$ cat src/rtl/calc_pkg.sv
// Shared state definitions for the calculator front end and display stage.
package calc_pkg;

  localparam int unsigned STATE_W = 3;

  localparam logic [STATE_W-1:0] ST_A    = 3'd0;
  localparam logic [STATE_W-1:0] ST_OP   = 3'd1;
  localparam logic [STATE_W-1:0] ST_B    = 3'd2;
  localparam logic [STATE_W-1:0] ST_CALC = 3'd3;
  localparam logic [STATE_W-1:0] ST_SHOW = 3'd4;

  typedef enum logic [STATE_W-1:0] {
    S_A    = ST_A,
    S_OP   = ST_OP,
    S_B    = ST_B,
    S_CALC = ST_CALC,
    S_SHOW = ST_SHOW
  } state_e;

endpackage

$ cat src/rtl/btn_debounce.sv
// Push-button debouncer: 2-FF synchronizer, stability counter, accepted level
// and a registered one-cycle pulse on the accepted rising edge.
module btn_debounce #(
  parameter int unsigned DEBOUNCE_CYCLES = 250000,
  parameter int unsigned CNT_W           = 18
) (
  input  logic clk,
  input  logic reset,
  input  logic btn,
  output logic press
);

  localparam logic [CNT_W-1:0] CNT_MAX = CNT_W'(DEBOUNCE_CYCLES - 1);

  logic             sync1_q, sync2_q;
  logic             level_q, level_d;
  logic             level_prev_q;
  logic             press_q;
  logic [CNT_W-1:0] cnt_q, cnt_d;

  // Count only while a change is pending; any return to the accepted level restarts.
  always_comb begin
    cnt_d   = '0;
    level_d = level_q;
    if (sync2_q != level_q) begin
      if (cnt_q == CNT_MAX) begin
        level_d = sync2_q;
      end else begin
        cnt_d = cnt_q + CNT_W'(1);
      end
    end
  end

  always_ff @(posedge clk) begin
    if (reset) begin
      sync1_q      <= 1'b0;
      sync2_q      <= 1'b0;
      cnt_q        <= '0;
      level_q      <= 1'b0;
      level_prev_q <= 1'b0;
      press_q      <= 1'b0;
    end else begin
      sync1_q      <= btn;
      sync2_q      <= sync1_q;
      cnt_q        <= cnt_d;
      level_q      <= level_d;
      level_prev_q <= level_q;
      press_q      <= level_q & ~level_prev_q;
    end
  end

  assign press = press_q;

endmodule

$ cat src/rtl/entry_sequencer.sv
// Operand/operator entry sequencer: debounced confirm/clear buttons drive the
// A -> OP -> B -> CALC -> SHOW walk and the latch-stage enables.
module entry_sequencer
  import calc_pkg::*;
#(
  parameter int unsigned DEBOUNCE_CYCLES = 250000,
  parameter int unsigned CNT_W           = 18
) (
  input  logic               clk,
  input  logic               reset,
  input  logic               btn_confirm,
  input  logic               btn_clear,
  output logic               en_a,
  output logic               en_op,
  output logic               en_b,
  output logic               latch_clr,
  output logic               calc_valid,
  output logic               show_result,
  output logic [STATE_W-1:0] state
);

  logic   confirm_press, clear_press;
  state_e state_q, state_d;
  logic   clr_d;
  logic   latch_clr_q, en_a_q, en_op_q, en_b_q, calc_valid_q, show_result_q;

  btn_debounce #(
    .DEBOUNCE_CYCLES(DEBOUNCE_CYCLES),
    .CNT_W          (CNT_W)
  ) u_db_confirm (
    .clk  (clk),
    .reset(reset),
    .btn  (btn_confirm),
    .press(confirm_press)
  );

  btn_debounce #(
    .DEBOUNCE_CYCLES(DEBOUNCE_CYCLES),
    .CNT_W          (CNT_W)
  ) u_db_clear (
    .clk  (clk),
    .reset(reset),
    .btn  (btn_clear),
    .press(clear_press)
  );

  // Next state; clear has priority over confirm.
  always_comb begin
    state_d = state_q;
    clr_d   = 1'b0;
    if (clear_press) begin
      state_d = S_A;
      clr_d   = 1'b1;
    end else begin
      case (state_q)
        S_A:    if (confirm_press) state_d = S_OP;
        S_OP:   if (confirm_press) state_d = S_B;
        S_B:    if (confirm_press) state_d = S_CALC;
        S_CALC: state_d = S_SHOW;
        S_SHOW: begin
          if (confirm_press) begin
            state_d = S_A;
            clr_d   = 1'b1;
          end
        end
        default: begin
          state_d = S_A;
          clr_d   = 1'b1;
        end
      endcase
    end
  end

  // Outputs are registered from the next state so they track state_q exactly.
  always_ff @(posedge clk) begin
    if (reset) begin
      state_q       <= S_A;
      latch_clr_q   <= 1'b1;
      en_a_q        <= 1'b1;
      en_op_q       <= 1'b0;
      en_b_q        <= 1'b0;
      calc_valid_q  <= 1'b0;
      show_result_q <= 1'b0;
    end else begin
      state_q       <= state_d;
      latch_clr_q   <= clr_d;
      en_a_q        <= (state_d == S_A);
      en_op_q       <= (state_d == S_OP);
      en_b_q        <= (state_d == S_B);
      calc_valid_q  <= (state_d == S_CALC);
      show_result_q <= (state_d == S_SHOW);
    end
  end

  assign state       = state_q;
  assign latch_clr   = latch_clr_q;
  assign en_a        = en_a_q;
  assign en_op       = en_op_q;
  assign en_b        = en_b_q;
  assign calc_valid  = calc_valid_q;
  assign show_result = show_result_q;

endmodule

$ cat config.mk
export PLATFORM = ihp-sg13g2
export DESIGN_NAME = entry_sequencer
export DESIGN_NICKNAME = d
export VERILOG_FILES = /design/src/rtl/calc_pkg.sv /design/src/rtl/btn_debounce.sv /design/src/rtl/entry_sequencer.sv
export SDC_FILE = /design/constraint.sdc
export NUM_CORES = 1
export LEC_CHECK = 0
export ABC_CLOCK_PERIOD_IN_PS = 3030
export BUFFER_PORTS_ARGS = -buffer_cell sg13g2_buf_2
export CELL_PAD_IN_SITES_DETAIL_PLACEMENT = 1
export CELL_PAD_IN_SITES_GLOBAL_PLACEMENT = 2
export CORE_ASPECT_RATIO = 1.75
export CORE_MARGIN = 20
export CORE_UTILIZATION = 45
export CTS_CLUSTER_DIAMETER = 150
export DETAILED_ROUTE_END_ITERATION = 16
export GPL_TIMING_DRIVEN = 0
export HOLD_SLACK_MARGIN = 0.15
export PLACE_DENSITY_LB_ADDON = 0.2
export SLEW_MARGIN = 20
export SYNTH_ARGS = -nofsm -noshare
export SYNTH_HDL_FRONTEND = slang
export SYNTH_SLANG_ARGS = --single-unit
$ cat constraint.sdc
create_clock -name clk -period 3.03 [get_ports clk]
set_clock_uncertainty 0.15 [all_clocks]
set_input_delay 0.303 -clock clk [delete_from_list [all_inputs] [get_ports clk]]
set_output_delay 0.303 -clock clk [all_outputs]
set_load 0.02 [all_outputs]
==> results.sh, run 1 <==
export IMPL_clock_latency_ns=0.23
export IMPL_crit_path_start_kind="flop"
export IMPL_wl_metal3_um=2160
export IMPL_hp_class="flop to flop"
export IMPL_max_vdd_ir_drop_v=0.00218
export IMPL_synth_top_area_share_pct=57.1
export IMPL_yosysWarningCount=1
export IMPL_ios=13
export IMPL_critPathLaunch="u_db_confirm.cnt_q[2]"
export IMPL_cts_setup_buffers=0
export IMPL_grt_pass1_wl_um=11700
export IMPL_synth_ff_type="dfrbpq_1"
export IMPL_grt_use_metal3_pct=5.87
export IMPL_wl_metal4_um=82
export IMPL_drive_gt1_share_pct=8.28
export IMPL_taps=0
export IMPL_synthesis_area_sq_um=4630
export IMPL_gp_congestion=0.457
export IMPL_worst_slew_margin_rel_pct=85.6
export IMPL_first_pass_iters=4
export IMPL_grt_busiest_layer="Metal2"
export IMPL_grt_pass1_vias=1893
export IMPL_synth_top_area_cell="dfrbpq_1"
export IMPL_wl_per_cell_um=21.0
export IMPL_critPathCaptureType="flop"
export IMPL_cpPeakStageDelay_ns=0.34
export IMPL_dpl_worst_slack_ns=1.37
export IMPL_clk_pin_slew_worst_paths_ns=0.05
export IMPL_r2r_start="u_db_confirm.cnt_q[2]"
export IMPL_cts_tree="done"
export IMPL_drcViolationCount=0
export IMPL_yosysSeqAreaShare_pct=57.1
export IMPL_synth_avg_cell_area_sq_um=18.8
export IMPL_worstPathCellList="nand4_1 > buf_2 > buf_1 > nor4_2 > buf_8 > buf_1 > nor3_1"
export IMPL_cts_resized=0
export IMPL_synth_cells=246
export IMPL_period_share_pct=54.1
export IMPL_dp_hpwl_um=5330
export IMPL_fmax_mhz=610
export IMPL_synth_common_cells="dfrbpq_1 (54), nor2_1 (30), xnor2_1 (24)"
export IMPL_grt_use_metal4_pct=0
export IMPL_arrival_ns=1.60
export IMPL_cts_root_buf="buf_4"
export IMPL_chipWidth_um=117
export IMPL_fin_ws_ns=1.39
export IMPL_core_area_sq_um=9810
export IMPL_rsz0062_at_grt="no"
export IMPL_initial_core_util_pct=47.2
export IMPL_reg2reg_slack_ns=1.39
export IMPL_worst_path_most_repeated_cell="buf_1"
export IMPL_layout_min_cycle_time_ns=1.64
export IMPL_fin_setup_tns_ns=0
export IMPL_wirelength_um=7110
export IMPL_die_y_um=174
export IMPL_maxCapViolations=0
export IMPL_drv_slew=0
export IMPL_critPathMaxFanout=8
export IMPL_crit_path_end="u_db_confirm.cnt_q[10]"
export IMPL_rr_worst_depth=7
export IMPL_grt_usage_pct=5.17
export IMPL_worstSetupPathType="flop to flop"
export IMPL_die_area_sq_um=20300
export IMPL_synth_seq_cells=54
export IMPL_synth_area_top_cells="dfrbpq_1 (57%), xnor2_1 (7.5%), nor2_1 (4.7%)"
export IMPL_metal2Wirelength_um=4860
export IMPL_numCtsBuffers=9
export IMPL_grtUsagemetal2_pct=16.2
export IMPL_drv_fanout=0
export IMPL_synthToLayoutAreaGrowth_pct=17.6
export IMPL_htreeDepth=3
export IMPL_final_hold_viol_count=0
export IMPL_routed_via_density=5.18
export IMPL_status="finished, final reports clean"
export IMPL_grt_max_degree=9
export IMPL_worstMarginPinSlew_ns=0.362
export IMPL_first_iter_violations=104
export IMPL_leakagePower_nw=256
export IMPL_regToRegEndpoint="u_db_confirm.cnt_q[10]"
export IMPL_synthMostInstantiatedCell="dfrbpq_1"
export IMPL_postCtsHoldBufs=7
export IMPL_via_count=1750
export IMPL_setup_viol=0
export IMPL_powerDensity_nw_per_um2=229
export IMPL_rows=34
export IMPL_ant_nets=0
export IMPL_io_buffers=12
export IMPL_crit_slowest_cell="nor4_2"
export IMPL_gr_total_overflow=0
export IMPL_synth_cell_types=26
export IMPL_clock_sinks=54
export IMPL_layout_nets=342
export IMPL_required_ns=2.99
export IMPL_antenna_cells=0
export IMPL_antenna_found_initial=0
export IMPL_clk_path_buf_depth=2
layout by cell type, fill, tap and decap left out, types with 6 or more instances in the layout:
cell type	count
mux2_1	6
nor2_1	30
nor3_1	22
nor2b_1	17
buf_2	14
xnor2_1	24
nand3_1	11
dfrbpq_1	54
dlygate4sd3_1	7
inv_1	11
xor2_1	9
buf_4	10
tiehi	54
nand4_1	10
nor4_1	13
nand2_1	9
buf_1	15
power breakdown:
| part | switching, mW | internal (mW) |
|---|---|---|
| logic | 0.0144 | 0.00898 |
| registers | 0.00132 | 0.961 |
| clock network | 0.149 | 0.112 |
| total | 0.165 | 1.08 |
metrics by stage:
| stage | total power [mW] | cell area (sq um) | hold slack [ns] | std cells | utilization, % |
|---|---|---|---|---|---|
| global route | 1.28 | 5450 | 0.184 | 338 | 55.5 |
| detailed placement | 0.995 | 5190 | 0.0695 | 320 | 52.9 |
| global placement | 0.994 | 5130 | 0.0680 | 311 | 52.3 |
| finish | 1.25 | 5450 | 0.163 | 338 | 55.5 |
| floorplan | 0.990 | 5020 | 0.0644 | 299 | - |
| CTS | 1.26 | 5450 | 0.162 | 338 | 55.5 |
per-layer routing:
layer | part of all wire [%] | up-vias
Metal5 | 0 | -
Metal4 | 1.2 | 0
Metal3 | 30 | 13
Metal2 | 68 | 715
Metal1 | - | 1022
how the worst min path moves through the flow:
stage | startpoint | endpoint | slack [ns] | cells after the start
6_report | u_db_confirm.cnt_q[16] | u_db_confirm.cnt_q[16] | 0.16 | 2
2_1_floorplan | u_db_clear.level_prev_q | u_db_clear.press | 0.06 | 1
3_5_place_dp | u_db_confirm.level_prev_q | u_db_confirm.press | 0.07 | 1
3_3_place_gp | u_db_confirm.level_prev_q | u_db_confirm.press | 0.07 | 1
5_1_grt | u_db_clear.cnt_q[16] | u_db_clear.cnt_q[16] | 0.18 | 2
4_1_cts | u_db_confirm.cnt_q[16] | u_db_confirm.cnt_q[16] | 0.16 | 2
layout make-up:
class / count / area, sq um
plain buffers: 10 / 99.8
repair buffers: 28 / 288
multi-input cells: 172 / 1830
clock inverters: 2 / 10.9
clock buffers: 9 / 131
flip-flops and latches: 54 / 2650
tie cells: 54 / 392
inverters: 9 / 49.0
fillers: 672 / 4360
worst max-delay path: cells and delay by family, from the launching register on:
kind	cells	cell delay, ns
flops	1	0.23
buf+inv	4	0.59
simple gates	3	0.54
cells by family after synthesis:
group	synth area share, %
other	0.157
AOI/OAI and AO/OA	1.41
xor gates and xnor gates	10.3
and+or+nand+nor	25.5
DFF	57.1
buffers and inverters	3.21
muxes	2.35
registers in the layout, summed over array words and instances (netlist names):
register and count:
u_db_confirm.sync2_q 1, u_db_clear.level_prev_q 1, u_db_clear.cnt_q 18, u_db_confirm.sync1_q 1
calc_valid 1, en_op 1, latch_clr 1, u_db_confirm.level_prev_q 1
u_db_clear.sync2_q 1, u_db_clear.press 1, u_db_confirm.level_q 1, u_db_clear.level_q 1
u_db_confirm.cnt_q 18, u_db_confirm.press 1, en_b 1, en_a 1
u_db_clear.sync1_q 1, state 3
No activity file was read; power rests on OpenSTA's default activity.
==> run 2, diff against run 1 <==
- ABC_AREA: unset -> 1
- ABC_CLOCK_PERIOD_IN_PS: 3030 -> 1400
- CORE_UTILIZATION: 45 -> 36
- clock period: 3.03 -> 1.4 ns (I/O delays scaled with it)
==> results.sh, run 2 <==
export IMPL_status="finished, violations left"
export IMPL_violations="negative setup slack"
export IMPL_die_area_sq_um=22700
export IMPL_taps=0
export IMPL_layout_min_cycle_time_ns=1.63
export IMPL_clock_sinks=54
export IMPL_ant_nets=0
export IMPL_grt_usage_pct=5.45
export IMPL_crit_path_start_kind="flop"
export IMPL_synth_seq_cells=54
export IMPL_multi_input_area_sq_um=1650
export IMPL_clk_pin_slew_worst_paths_ns=0.03
export IMPL_critPathLaunch="u_db_clear.cnt_q[0]"
export IMPL_wl_metal4_um=53
export IMPL_drive_gt1_share_pct=29.3
export IMPL_initial_core_util_pct=37.4
export IMPL_critPathCaptureType="flop"
export IMPL_io_buffers=12
export IMPL_cp_depth=11
export IMPL_leakagePower_nw=309
export IMPL_dpl_worst_slack_ns=-0.493
export IMPL_synthToLayoutAreaGrowth_pct=49.3
export IMPL_arrival_ns=1.53
export IMPL_worstSetupPathType="flop to flop"
export IMPL_metal2Wirelength_um=6050
export IMPL_regToRegEndpoint="u_db_clear.cnt_q[16]"
export IMPL_critPathTopFamily="simple AND/OR/NAND/NOR gates"
export IMPL_synth_common_cells="dfrbpq_1 (54), nor2_1 (52), inv_1 (44)"
export IMPL_register_area_sq_um=2660
export IMPL_fin_ws_ns=-0.226
export IMPL_synth_avg_cell_area_sq_um=16.6
export IMPL_critPathMaxFanout=4
export IMPL_wl_metal3_um=2550
export IMPL_yosysSeqAreaShare_pct=61.2
export IMPL_whs_ns=0.153
export IMPL_antenna_found_initial=0
export IMPL_worst_path_buf_inv=2
export IMPL_layout_nets=439
export IMPL_final_cell_mix="buf_1 (74), tiehi (54), dfrbpq_1 (45)"
export IMPL_synth_top_area_cell="dfrbpq_1"
export IMPL_reg2reg_slack_ns=-0.23
export IMPL_rr_worst_depth=11
export IMPL_worstMarginPinSlew_ns=0.195
export IMPL_yosysWarningCount=1
export IMPL_synth_cell_types=23
export IMPL_mostFrequentLayoutCell="buf_1"
export IMPL_gp_congestion=0.483
export IMPL_highest_layer="Metal4"
export IMPL_cts_tree="done"
export IMPL_gr_total_overflow=0
export IMPL_hp_class="flop to flop"
export IMPL_clock_latency_ns=0.17
export IMPL_cts_root_buf="buf_8"
export IMPL_chipWidth_um=123
export IMPL_rsz0062_at_grt="yes"
export IMPL_drcViolationCount=0
export IMPL_drv_fanout=0
export IMPL_hold_depth=2
export IMPL_synthesis_area_sq_um=4320
export IMPL_antenna_cells=0
export IMPL_synth_top_area_share_pct=61.2
export IMPL_wl_per_cell_um=19.7
export IMPL_first_iter_violations=82
export IMPL_rows=37
export IMPL_crit_slowest_cell="dfrbpq_2"
export IMPL_grt_max_degree=9
export IMPL_grt_pass1_wl_um=13900
export IMPL_fin_setup_tns_ns=-1.74
export IMPL_drv_slew=0
export IMPL_worst_slew_margin_rel_pct=92.2
export IMPL_die_y_um=185
export IMPL_core_area_sq_um=11500
export IMPL_first_pass_iters=4
export IMPL_worstPathCellList="nand2_2 > nor3_2 > nand4_1 > nor3_2 > nand4_1 > buf_2 > nor3_2 > buf_1 > nand2_2 > or2_1 > a21oi_2"
export IMPL_wirelength_um=8650
export IMPL_max_vdd_ir_drop_v=0.00328
export IMPL_numCtsBuffers=9
export IMPL_fmax_mhz=615
export IMPL_synthMostInstantiatedCell="dfrbpq_1"
export IMPL_fill_cells=789
export IMPL_worst_path_most_repeated_cell="nor3_2"
export IMPL_htreeDepth=3
export IMPL_period_share_pct=116
export IMPL_powerDensity_nw_per_um2=474
export IMPL_ios=13
export IMPL_synth_ff_type="dfrbpq_1"
export IMPL_setup_viol=27
export IMPL_routed_via_density=4.77
export IMPL_via_count=2098
export IMPL_crit_path_end="u_db_clear.cnt_q[16]"
export IMPL_dp_hpwl_um=4970
export IMPL_required_ns=1.30
export IMPL_grt_pass1_vias=2214
export IMPL_final_hold_viol_count=0
export IMPL_r2r_start="u_db_clear.cnt_q[0]"
export IMPL_synth_area_top_cells="dfrbpq_1 (61%), nor2_1 (8.7%), nor3_1 (7.3%)"
export IMPL_maxCapViolations=0
export IMPL_cpPeakStageDelay_ns=0.19
export IMPL_clk_path_buf_depth=2
export IMPL_synth_cells=261
[run 2: worst min-delay path by stage]
stage / start / to / slack [ns]
global route: u_db_clear.cnt_q[7] / u_db_clear.cnt_q[7] / 0.19
floorplan: reset / state[1] / 0.06
detailed placement: u_db_clear.level_prev_q / u_db_clear.press / 0.08
global placement: u_db_clear.level_prev_q / u_db_clear.press / 0.08
CTS: u_db_confirm.sync2_q / u_db_confirm.level_q / 0.16
finish: u_db_confirm.sync2_q / u_db_confirm.level_q / 0.15
[run 2: worst min-delay path, cell delays in order, from the launching register on]
cell and delay, ns:
dfrbpq_1 0.19, inv_1 0.04, a21oi_1 0.05
[run 2: layer usage]
layer | GRT usage (%) | up-vias
Metal1 | - | 1178
Metal2 | 17.7 | 907
Metal3 | 5.89 | 13
Metal4 | 0 | 0
Metal5 | 0 | -
[run 2: final cells by class]
cell class | count | area share (%)
Buffer | 4 | 1.07
Clock buffer | 14 | 3.85
Clock inverter | 2 | 0.169
Inverter | 45 | 4.50
Multi-Input combinational cell | 156 | 25.6
Sequential cell | 54 | 41.3
Tie cell | 54 | 6.08
Timing Repair Buffer | 111 | 17.5
[run 2: stage by stage]
stage / instance area, sq um / power, mW / util, % / instances
global route: 6450 / 3.16 / 55.9 / 440
CTS: 6120 / 3.08 / 53.0 / 432
global placement: 4820 / 2.15 / 41.7 / 326
detailed placement: 4850 / 2.15 / 42.0 / 330
finish: 6450 / 3.06 / 55.9 / 440
floorplan: 4710 / 2.14 / - / 314
[run 2: kinds of logic (layout without fill, tap and decap cells)]
group / count (synthesis) / count (layout) / share of synthesized area (%)
compound gates: 15 / 15 / 3.15
xor+xnor: 3 / 3 / 1.01
buf+inv: 50 / 176 / 6.55
flops: 54 / 54 / 61.2
other cells: 1 / 54 / 0.168
simple gates: 138 / 138 / 27.9
[run 2: repair_timing]
item,in CTS,in global routing
hold buffers,7,1
setup buffers,93,42
pin swaps,26,30
endpoints found under the setup margin,35,37
resized for setup,57,60
hold endpoints to repair,15,10
[run 2: power by group]
group / internal [mW] / switching (mW) / total, mW
Clock: 0.518 / 0.375 / 0.893
Combinational: 0.0341 / 0.0393 / 0.0735
Sequential: 2.09 / 0.00220 / 2.09
==> run 3, diff against run 2 <==
--- a/config.mk
+++ b/config.mk
@@ -9,4 +9,5 @@
 export ABC_CLOCK_PERIOD_IN_PS = 1400
 export BUFFER_PORTS_ARGS = -buffer_cell sg13g2_buf_2
+export CAP_MARGIN = 25
 export CELL_PAD_IN_SITES_DETAIL_PLACEMENT = 1
 export CELL_PAD_IN_SITES_GLOBAL_PLACEMENT = 2
==> constraint.sdc (replaced) <==
create_clock -name clk -period 1.4 [get_ports clk]
set_clock_uncertainty 0.15 [all_clocks]
set_input_delay 0.35 -clock clk [delete_from_list [all_inputs] [get_ports clk]]
set_output_delay 0.35 -clock clk [all_outputs]
set_load 0.02 [all_outputs]
==> results.sh, run 3 (synthesis gave the netlist of run 2 again) <==
export IMPL_fin_ws_ns=-0.255
export IMPL_cts_root_buf="buf_8"
export IMPL_via_count=2022
export IMPL_drcViolationCount=0
export IMPL_chipWidth_um=123
export IMPL_status="finished, violations left"
export IMPL_ant_nets=0
export IMPL_routed_via_density=4.71
export IMPL_arrival_ns=1.56
export IMPL_setup_viol=13
export IMPL_core_area_sq_um=11500
export IMPL_grt_pass1_wl_um=13800
export IMPL_layout_nets=428
export IMPL_clock_latency_ns=0.17
export IMPL_ios=13
export IMPL_wl_per_cell_um=19.2
export IMPL_cts_tree="done"
export IMPL_dp_hpwl_um=4970
export IMPL_htreeDepth=3
export IMPL_wirelength_um=8230
export IMPL_wl_metal3_um=2490
export IMPL_taps=0
export IMPL_clk_pin_slew_worst_paths_ns=0.03
export IMPL_violations="negative setup slack"
export IMPL_required_ns=1.30
export IMPL_worstSetupPathType="flop to flop"
export IMPL_worst_slew_margin_rel_pct=92.2
export IMPL_wl_metal4_um=21
export IMPL_drv_slew=0
export IMPL_clk_path_buf_depth=2
export IMPL_rows=37
export IMPL_hp_class="flop to flop"
export IMPL_rsz0062_at_grt="yes"
export IMPL_die_area_sq_um=22700
export IMPL_drv_fanout=0
export IMPL_gr_total_overflow=0
export IMPL_io_buffers=12
export IMPL_powerDensity_nw_per_um2=489
export IMPL_leakagePower_nw=319
export IMPL_grt_usage_pct=5.44
export IMPL_worstMarginPinSlew_ns=0.195
export IMPL_antenna_found_initial=0
export IMPL_initial_core_util_pct=37.4
export IMPL_synthToLayoutAreaGrowth_pct=44.5
export IMPL_power_mw=3.05
export IMPL_first_iter_violations=68
export IMPL_period_share_pct=118
export IMPL_drive_gt1_share_pct=27.7
export IMPL_final_cell_mix="buf_1 (69), tiehi (54), dfrbpq_1 (45)"
export IMPL_first_pass_iters=4
export IMPL_critPathCaptureType="flop"
export IMPL_antenna_cells=0
export IMPL_dpl_worst_slack_ns=-0.493
export IMPL_fin_setup_tns_ns=-1.61
export IMPL_crit_path_start_kind="flop"
export IMPL_die_y_um=185
export IMPL_maxCapViolations=0
export IMPL_numCtsBuffers=9
export IMPL_layout_min_cycle_time_ns=1.65
export IMPL_critPathMaxFanout=4
export IMPL_dp_cells=330
export IMPL_metal2Wirelength_um=5720
export IMPL_clock_sinks=54
export IMPL_fmax_mhz=604
export IMPL_final_hold_viol_count=0
export IMPL_mostFrequentLayoutCell="buf_1"
export IMPL_grt_pass1_vias=2202
export IMPL_final_cells=429
export IMPL_gp_congestion=0.483
export IMPL_grt_max_degree=9
export IMPL_max_vdd_ir_drop_v=0.00348
run 3: cell type report:
class                           count  area [sq um]
Fill cell                         801          5310
Tie cell                           54           392
Buffer                              4          68.9
Clock inverter                      2          10.9
Inverter                           45           278
Multi-Input combinational cell    156          1620
Timing Repair Buffer              100           965
Sequential cell                    54          2660
Clock buffer                       14           249
run 3: metrics by stage:
stage,utilization (%),cell area (sq um),hold slack (ns)
after floorplan,-,4710,0.0718
after global placement,41.7,4820,0.0778
after detailed placement,42.0,4850,0.0792
after CTS,52.6,6070,0.157
after global routing,54.1,6240,0.165
final,54.1,6240,0.153
run 3: worst paths after layout:
path,startpoint,cells after the start,slack [ns],end
setup / recovery,u_db_clear.cnt_q[0],11,-0.25,u_db_clear.cnt_q[16]
hold / removal,u_db_confirm.sync2_q,2,0.15,u_db_confirm.level_q
setup reg to reg,u_db_clear.cnt_q[0],11,-0.25,u_db_clear.cnt_q[16]
hold reg to reg,u_db_confirm.sync2_q,2,0.15,u_db_confirm.level_q
run 3: timing repair:
action	CTS	global route
pin swaps	26	27
resized for setup	57	44
setup buffers	93	36
endpoints found under the hold margin	4	0
hold buffers	4	0
endpoints found under the setup margin	35	35
run 3: layer usage:
| metal | global-route usage [%] | share of wire, % | vias to the layer above |
|---|---|---|---|
| Metal5 | 0 | 0 | - |
| Metal4 | 0 | 0.26 | 0 |
| Metal2 | 17.6 | 69 | 860 |
| Metal1 | - | - | 1155 |
| Metal3 | 5.90 | 30 | 7 |
run 3: worst max-delay path: stages (launching register included):
cell and delay [ns]:
dfrbpq_2 0.19, nand2_2 0.07, nor3_2 0.12, nand4_1 0.19, nor3_2 0.13, nand4_1 0.12
buf_2 0.11, nor3_2 0.12, buf_1 0.11, nand2_2 0.05, or2_1 0.12, a21oi_2 0.06
run 3: power by group:
part	switching, mW	internal, mW
clock	0.378	0.518
combinational	0.0367	0.0260
sequential	0.00216	2.09
total	0.417	2.64
